## src/rtl/multicore_dispatch.sv

```systemverilog
// Multi-core instruction front end: FIFO-buffered masked broadcast plus a signed sum collector.
// Define DISPATCH_PERF_CNT_EN to build the dispatch/stall performance counters.
module multicore_dispatch #(
   parameter int n_core  = 2,
   parameter int inst_bw = 19,
   parameter int mem_bw  = 128,
   parameter int bw_sum  = 24,
   parameter int depth   = 8
) (
   input  logic                                  clk,
   input  logic                                  reset,
   input  logic                                  in_valid,
   output logic                                  in_ready,
   input  logic [inst_bw-1:0]                    in_inst,
   input  logic [mem_bw-1:0]                     in_mem,
   input  logic [n_core-1:0]                     in_mask,
   input  logic                                  in_collect,
   output logic [n_core*inst_bw-1:0]             core_inst,
   output logic [mem_bw-1:0]                     core_mem,
   input  logic [n_core*bw_sum-1:0]              core_sum,
   input  logic [n_core-1:0]                     core_sum_valid,
   output logic [bw_sum+$clog2(n_core)-1:0]      sum_out,
   output logic                                  sum_out_valid,
   output logic                                  busy,
   output logic [31:0]                           stall_cnt,
   output logic [31:0]                           disp_cnt
);

   localparam int AW = $clog2(depth);
   localparam int CW = AW + 1;
   localparam int SW = bw_sum + $clog2(n_core);

   typedef enum logic [1:0] {
      ST_IDLE,
      ST_ARMED,
      ST_DONE
   } col_state_t;

   logic [inst_bw-1:0] r_fifo_inst [depth];
   logic [mem_bw-1:0]  r_fifo_mem  [depth];
   logic [n_core-1:0]  r_fifo_mask [depth];
   logic               r_fifo_col  [depth];

   logic [AW-1:0]      r_wr_ptr;
   logic [AW-1:0]      r_rd_ptr;
   logic [CW-1:0]      r_count;

   logic [n_core*inst_bw-1:0] r_core_inst;
   logic [mem_bw-1:0]         r_core_mem;

   col_state_t         r_state;
   logic [n_core-1:0]  r_cap_mask;
   logic [n_core-1:0]  r_captured;
   logic signed [SW-1:0] r_acc;
   logic [SW-1:0]      r_sum_out;
   logic               r_sum_valid;

   logic               w_push;
   logic               w_empty;
   logic               w_disp;
   logic [inst_bw-1:0] w_head_inst;
   logic [mem_bw-1:0]  w_head_mem;
   logic [n_core-1:0]  w_head_mask;
   logic               w_head_col;
   logic [n_core-1:0]  w_new_cap;
   logic signed [SW-1:0] w_acc_next;
   logic               w_all_done;

   assign in_ready    = (r_count < CW'(depth));
   assign w_push      = in_valid && in_ready;
   assign w_empty     = (r_count == '0);
   assign w_head_inst = r_fifo_inst[r_rd_ptr];
   assign w_head_mem  = r_fifo_mem[r_rd_ptr];
   assign w_head_mask = r_fifo_mask[r_rd_ptr];
   assign w_head_col  = r_fifo_col[r_rd_ptr];

   // A collect head waits until the previous collection has fully retired.
   assign w_disp = !w_empty && !(w_head_col && (r_state != ST_IDLE));

   // NOTE: the FIFO storage has no reset; pointers and count alone decide which entries are valid.
   always_ff @(posedge clk) begin
      if (w_push) begin
         r_fifo_inst[r_wr_ptr] <= in_inst;
         r_fifo_mem[r_wr_ptr]  <= in_mem;
         r_fifo_mask[r_wr_ptr] <= in_mask;
         r_fifo_col[r_wr_ptr]  <= in_collect;
      end
   end

   always_ff @(posedge clk or negedge reset) begin
      if (!reset) begin
         r_wr_ptr <= '0;
         r_rd_ptr <= '0;
         r_count  <= '0;
      end else begin
         if (w_push) r_wr_ptr <= r_wr_ptr + 1'b1;
         if (w_disp) r_rd_ptr <= r_rd_ptr + 1'b1;
         case ({w_push, w_disp})
            2'b10:   r_count <= r_count + 1'b1;
            2'b01:   r_count <= r_count - 1'b1;
            default: r_count <= r_count;
         endcase
      end
   end

   always_ff @(posedge clk or negedge reset) begin
      if (!reset) begin
         r_core_inst <= '0;
         r_core_mem  <= '0;
      end else begin
         for (int i = 0; i < n_core; i++) begin
            r_core_inst[i*inst_bw +: inst_bw] <= (w_disp && w_head_mask[i]) ? w_head_inst : '0;
         end
         if (w_disp) r_core_mem <= w_head_mem;
      end
   end

   // NOTE: every always_comb output gets a default first so no path can infer a latch.
   always_comb begin
      w_new_cap  = r_cap_mask & core_sum_valid & ~r_captured;
      w_acc_next = r_acc;
      for (int i = 0; i < n_core; i++) begin
         if (w_new_cap[i]) begin
            w_acc_next = w_acc_next + SW'($signed(core_sum[i*bw_sum +: bw_sum]));
         end
      end
   end

   assign w_all_done = ((r_captured | w_new_cap) == r_cap_mask);

   always_ff @(posedge clk or negedge reset) begin
      if (!reset) begin
         r_state     <= ST_IDLE;
         r_cap_mask  <= '0;
         r_captured  <= '0;
         r_acc       <= '0;
         r_sum_out   <= '0;
         r_sum_valid <= 1'b0;
      end else begin
         r_sum_valid <= 1'b0;
         case (r_state)
            ST_IDLE: begin
               if (w_disp && w_head_col) begin
                  r_cap_mask <= w_head_mask;
                  r_captured <= '0;
                  r_acc      <= '0;
                  if (w_head_mask == '0) begin
                     r_state     <= ST_DONE;
                     r_sum_out   <= '0;
                     r_sum_valid <= 1'b1;
                  end else begin
                     r_state <= ST_ARMED;
                  end
               end
            end
            ST_ARMED: begin
               r_captured <= r_captured | w_new_cap;
               r_acc      <= w_acc_next;
               if (w_all_done) begin
                  r_state     <= ST_DONE;
                  r_sum_out   <= w_acc_next;
                  r_sum_valid <= 1'b1;
               end
            end
            ST_DONE: r_state <= ST_IDLE;
            default: r_state <= ST_IDLE;
         endcase
      end
   end

   assign core_inst     = r_core_inst;
   assign core_mem      = r_core_mem;
   assign sum_out       = r_sum_out;
   assign sum_out_valid = r_sum_valid;
   assign busy          = !w_empty || (r_state != ST_IDLE);

`ifdef DISPATCH_PERF_CNT_EN
   logic [31:0] r_disp_cnt;
   logic [31:0] r_stall_cnt;

   always_ff @(posedge clk or negedge reset) begin
      if (!reset) begin
         r_disp_cnt  <= '0;
         r_stall_cnt <= '0;
      end else begin
         if (w_disp)              r_disp_cnt  <= r_disp_cnt + 32'd1;
         if (!w_empty && !w_disp) r_stall_cnt <= r_stall_cnt + 32'd1;
      end
   end

   assign disp_cnt  = r_disp_cnt;
   assign stall_cnt = r_stall_cnt;
`else
   assign disp_cnt  = '0;
   assign stall_cnt = '0;
`endif

endmodule

```

## config.mk

```make
export PLATFORM = asap7
export DESIGN_NAME = multicore_dispatch
export DESIGN_NICKNAME = d
export VERILOG_FILES = /design/src/rtl/multicore_dispatch.sv
export SDC_FILE = /design/constraint.sdc
export NUM_CORES = 2
export LEC_CHECK = 0
export BUFFER_PORTS_ARGS = -buffer_cell BUFx2_ASAP7_75t_R
export CORE_ASPECT_RATIO = 1.4
export CORE_MARGIN = 1.5
export CORE_UTILIZATION = 45
export CORNER = BC
export DETAILED_ROUTE_END_ITERATION = 16
export SLEW_MARGIN = 20
export SYNTH_ARGS = -nofsm -noshare
export SYNTH_HDL_FRONTEND = slang
export SYNTH_SLANG_ARGS = --single-unit
```

## constraint.sdc

```tcl
# times in ps, capacitances in fF
create_clock -name clk -period 725 [get_ports clk]
set_clock_uncertainty 15 [all_clocks]
set_input_delay 145 -clock clk [delete_from_list [all_inputs] [get_ports clk]]
set_output_delay 145 -clock clk [all_outputs]
set_load 1 [all_outputs]
```

* Word level (Yosys, flattened, before mapping)
Memories as Yosys holds them, arrays and structs flattened. A register that Yosys moved wholly into a read port is not among the register bits.
Cells that the tools add are included.
** Operators by class
- Reduce and logical (&&, ||, !) cells :: 20
- Bitwise logic cells :: 4
- Add/subtract/negate cells :: 6
- Equality and inequality tests :: 7
- Order comparisons :: 1
- Multiplexer cells :: 23
** Operator list (number)
- $mux 25 :: 6
- $pmux 25 s2 :: 2
- $add 25x24->25 :: 2
- $mux 19 :: 2
- $mux 2 :: 4
- $pmux 2 s2 :: 2
- $pmux 4 s2 :: 1
- $add 3x1->3 const B :: 2
- $logic_and 1x1->1 :: 6
- $ne 2x2->1 const B :: 3
- $reduce_and 2->1 :: 3
- $reduce_bool 2->1 :: 3
- $mux 1 :: 5
- $add 4x1->4 const B :: 1
- $and 2x2->2 :: 2
- $eq 2x1->1 const B :: 2
- $logic_not 2->1 :: 2
- $logic_not 4->1 :: 1
- $lt 4x4->1 const B :: 1
- $reduce_and 4->1 :: 1
- $sub 4x1->4 const B :: 1
- $logic_not 1->1 :: 3
- $eq 2x2->1 :: 1
- $eq 2x2->1 const B :: 1
- 4 further kinds :: 4
** Word-level totals
- Input bits :: 203
- Logic and storage cells :: 75
- Memory bits (writable) :: 1200
- Bits in registers :: 105
- Memories kept :: 4
** Memories
- r_fifo_mem :: depth 8, width 128, rd ports 1, clocked after Yosys merged registers in 1, write ports 1, RTL line 40 : logic [mem_bw-1:0] r_fifo_mem [depth];
- r_fifo_inst :: depth 8, width 19, rd ports 1, clocked after Yosys merged registers in 0, write ports 1, RTL line 39 : logic [inst_bw-1:0] r_fifo_inst [depth];
- r_fifo_mask :: depth 8, width 2, rd ports 1, clocked after Yosys merged registers in 0, write ports 1, RTL line 41 : logic [n_core-1:0] r_fifo_mask [depth];
- r_fifo_col :: depth 8, width 1, rd ports 1, clocked after Yosys merged registers in 0, write ports 1, RTL line 42 : logic r_fifo_col [depth];

* Depth between registers and ports, before layout
- Word-level depth :: 7
- Depth in mapped cells :: 24
- Mapped depth without buffers :: 21

* Worst setup path after synthesis
No wires, ideal clock.
- Kind :: input -> register
- Start :: in core_sum_valid[0]
- End :: reg r_sum_out[19], in the netlist sum_out[19]
- Cell stages on the path :: 23
- Required time :: 695.3 ps
- Buffers on the path :: 3
- Library setup time :: 14.7 ps
- Slack :: 57.6 ps
- Arrival time :: 637.7 ps
- Cells stage by stage :: AND3x1 -> BUFx2 -> BUFx2 -> BUFx2 -> AND2x2 -> XNOR2x2 -> NAND2x1 -> FAx1 -> FAx1 -> INVx1 -> AO21x1 -> NOR3x1 -> AOI221x1 -> MAJx2 -> OA221x2 -> OA21x2 -> AO211x2 -> AO21x1 -> AO21x1 -> AO21x1 -> XOR2x2 -> AND5x1 -> OR3x1
** On the way
- Longest elaborated chain between the ends :: 7
- Elaborated cells on any way between the ends :: 11
** Ends and longest elaborated chain
- start, declared :: RTL line 21 : input logic [n_core-1:0] core_sum_valid,
- $and 2x2->2 * (2 in a row) :: RTL line 120 : w_new_cap = r_cap_mask & core_sum_valid & ~r_captured;
- $mux 25 :: RTL line 123 : if (w_new_cap[i]) begin
- $add 25x24->25 :: RTL line 124 : w_acc_next = w_acc_next + SW'($signed(core_sum[i*bw_sum +: bw_sum]));
- $mux 25 :: RTL line 123
- $mux 25 :: RTL line 159 : if (w_all_done) begin
- $pmux 25 s2 :: RTL line 141 : case (r_state)
- end signal, assigned :: RTL line 161 : r_sum_out <= w_acc_next;
- end, declared :: RTL line 55 : logic [SW-1:0] r_sum_out;
Mark *: on every way between the ends. The rest lies on a longest branch, timed or not. The select of a mux whose other input is x is not followed.
A chain may end at the register's enable or synchronous reset.

* Worst setup path after layout
Ends and elaborated chain as after synthesis.

==> reports/results.md <==
| Metric | Reported | Unit |
|---|---|---|
| Capture point of the critical path | sum_out[19] | - |
| Cell seen most often among critical-path stages | AO21x1_ASAP7_75t_R | - |
| Number of filler instances in the final layout | 11,260 | - |
| I/O Buffers | 396 | - |
| Number of max-capacitance violations reported | 0 | - |
| Launching instance or port of the critical path | core_sum_valid[0] | - |
| Number of antenna-violating nets in the routed design | 0 | - |
| Grt total ovfl | 0 | - |
| Highest net fanout along the worst path | 39 | - |
| Post-CTS Setup Repair Bufs | 0 | - |
| Antenna cell count | 0 | - |
| Count of unique library cells instantiated by Yosys | 50 | - |
| IO Count | 461 | - |
| Chip height | 58.61 | um |
| Critical path cell sequence | BUFx2 -> AND3x1 -> BUFx3 -> AND2x2 -> XNOR2x2 -> FAx1 -> INVx1 -> AO21x1 -> NOR3x1 -> AOI221x1 -> MAJx2 -> OA221x2 -> OA21x2 -> AO211x2 -> AO21x1 -> AO21x1 -> AO21x1 -> XOR2x2 -> AND5x1 -> OR3x1 | - |
| Top library cells by usage in the layout, fill and taps aside | 1,417 x AO21x1_ASAP7_75t_R, 1,200 x DFFHQNx1_ASAP7_75t_R, 1,077 x NOR2x1_ASAP7_75t_R | - |
| Clk slew on worst S/H paths | 13 | ps |
| Async set-reset flop share out of synthesis | 16.26 | % |
| Net count reported at finish | 8,313 | - |
| TritonRoute pass-1 iters | 4 | - |
| Data arrival time of the critical path | 615 | ps |
| Startpoint Class | input pin | - |
| Type of the most critical hold path | reg2reg | - |
| CP max stage cell | BUFx3_ASAP7_75t_R | - |
| Post-DR wirelength/cell | 2.625 | um |
| Number of buffers on the longest clock path | 3 | - |
| Area growth, synth to finish | 6.634 | % |
| Final min period | 569.5 | ps |
| Std-Cell Core Area | 2197 | sq um |
| Mean Syn Cell Area | 0.1261 | sq um |
| Wire length of the first global-routing pass | 33,970 | um |
| Most used DFF post-synth | DFFHQNx1_ASAP7_75t_R | - |
| Power, Total | 0.01833 | W |
| Final number of setup-violating endpoints | 0 | - |
| Cell at the root of the clock tree | BUFx16f_ASAP7_75t_R | - |
| Areal power density over the cells | 17,290 | nW/um^2 |
| Count of buffering cells on the critical path with inverters included | 3 | - |
| Final-report max-slew violation count | 0 | - |
| Htree depth | 3 | - |
| Final setup slack of the worst path | 155.5 | ps |
| Number of global-route vias before repair | 59,930 | - |
| Crit. path cell count | 20 | - |
| Pleak | 628.1 | nW |
| Final core utilization | 48.26 | % |
| Routability-driven placement congestion ratio | 0.5814 | - |
| Kind of end point of the critical path | flop | - |
| Maximum VDD drop | 6.192 | mV |
| Setup CP Type | in2reg | - |
| Total Die Area | 2504 | sq um |
| Skew-Pair Late Insertion Delay | 84 | ps |
| Synthesized area | 994.2 | sq um |
| Reg-to-reg endpoint | sum_out[12] | - |
| Largest net degree at the start of global routing | 144 | - |
| Avg Vias per Cell | 7.668 | - |
| Post-route non-filler standard cell count | 8,676 | - |
| R2R depth | 11 | - |
| First-iteration detailed-routing DRC count | 1,615 | - |
| Kind of cell adding the most delay to the critical path | compound AO/OA/AOI/OAI gates | - |
| Transition time at the pin with the least slew margin | 263.4 | ps |
| Number of hold violations in the final report | 0 | - |
| Number of remaining DRC errors | 0 | - |
| Sequential-to-total area share from yosys stat | 44.08 | % |
| RSZ-0062 raised after global routing | no | - |
| Total routing resource utilization after global routing | 10.59 | % |
| Worst slack at placement | 81.89 | ps |
| Worst hold path depth | 1 | - |
| Number of storage elements in the synthesis netlist | 1,433 | - |
| Die width | 42.72 | um |
| Cell count after placement | 8,530 | - |
| Setup TNS | 0 | ps |
| Detailed placer's ending HPWL | 13,830 | um |
| Final critical-path share of the clock period | 78.56 | % |
| Clock sink count | 1,433 | - |
| Post-cts repair resize count | 0 | - |
| Proportion of layout cells with a drive suffix above 1 | 20.87 | % |
| CTS tree | built | - |
| Number of hold buffers added after CTS | 0 | - |
| Worst flop-to-flop path startpoint | r_rd_ptr[1] | - |
| Slowest cell delay on critical path | 39 | ps |
| Initial standard-cell utilization of the core | 45.26 | % |
| Num CTS Buffers | 73 | - |
| Yosys Warn Count | 1 | - |
| Max-Slew Margin vs Limit | 17.69 | % |
| Internal reg-to-reg setup slack | 157 | ps |
| Via count of the routed design | 66,520 | - |
| Run status | complete, no violations | - |
| Routed Wire Length | 22,770 | um |
| Leading cell type in the layout, fill and taps excluded | AO21x1_ASAP7_75t_R | - |
| Data required time of the critical path | 771 | ps |
| Cell count after synthesis | 7,881 | - |
| Number of cell rows | 205 | - |
| Top achievable clock speed | 1756 | MHz |
cell type report:
type                    count  area (sq um)  share of cell area (%)
multi-input cells        4955         473.0                   44.62
flip-flops and latches   1433         438.2                   41.34
repair buffers            490         41.98                   3.959
clock buffers             109         38.58                   3.639
inverters                 854         37.49                   3.536
well taps                 513         14.96                   1.411
tie cells                 297         12.99                   1.225
clock inverters            25         2.901                  0.2737
report_power, final:
part | internal, W | switching [W]
registers | 0.00580 | 0.00108
logic | 0.00466 | 0.00410
clock network | 0.00161 | 0.00109
metrics by stage:
stage | instance area, sq um | hold WS, ps
3_5_place_dp | 1015 | 23.08
3_3_place_gp | 1015 | 23.05
4_1_cts | 1056 | 23.31
2_1_floorplan | 1007 | 21.88
6_report | 1060 | 22.87
5_1_grt | 1060 | 25.07
worst min path at each step:
stage | start | end
6_report | sum_out[0] | sum_out[0]
5_1_grt | sum_out[0] | sum_out[0]
3_5_place_dp | sum_out[0] | sum_out[0]
4_1_cts | sum_out[0] | sum_out[0]
2_1_floorplan | sum_out[0] | sum_out[0]
3_3_place_gp | sum_out[0] | sum_out[0]
synthesized netlist by cell type (all sizes together) (42+ instances only):
library cell | number | area (sq um)
BUF | 637 | 46.69
AO21 | 1417 | 124.0
AND3 | 227 | 19.99
OA21 | 51 | 5.205
OR3 | 310 | 27.12
OR2 | 42 | 3.674
AND2 | 232 | 20.35
DFFASRHQN | 233 | 88.33
OA211 | 615 | 71.73
NAND2 | 643 | 56.25
INV | 854 | 37.40
DFFHQN | 1200 | 349.9
NOR2 | 1077 | 94.22
XNOR2 | 72 | 11.66
routing by layer:
layer,track usage (%),vias to the layer above,routed length (um),part of all wire [%]
M5,2.513,0,831,3.6
M4,2.519,437,1864,8.2
M7,0,-,0,0
M6,0,0,0,0
M2,24.72,37110,9119,40
M1,-,26030,-,-
M3,21.84,2940,10960,48
registers in the layout, summed over array words and instances, names as in the netlist:
name and flops:
r_fifo_inst 152, sum_out_valid 1, r_cap_mask 2, r_fifo_col 8, core_mem 128, r_wr_ptr 3
core_inst 38, r_count 4, r_state 2, sum_out 25, r_acc 25, r_rd_ptr 3
r_fifo_mask 16, r_captured 2, r_fifo_mem 1024
logic make-up (layout without fill, tap and decap cells):
| family | Yosys count | count (layout) | synth area share, % |
|---|---|---|---|
| compound gates | 2238 | 2238 | 22.48 |
| xor+xnor | 87 | 87 | 1.415 |
| fa+ha+maj | 28 | 28 | 0.4136 |
| flops | 1433 | 1433 | 44.08 |
| other cells | 2 | 297 | 0.008799 |
| simple gates | 2602 | 2602 | 23.14 |
| buf+inv | 1491 | 1478 | 8.457 |
Power figures use the tool's default switching activity.
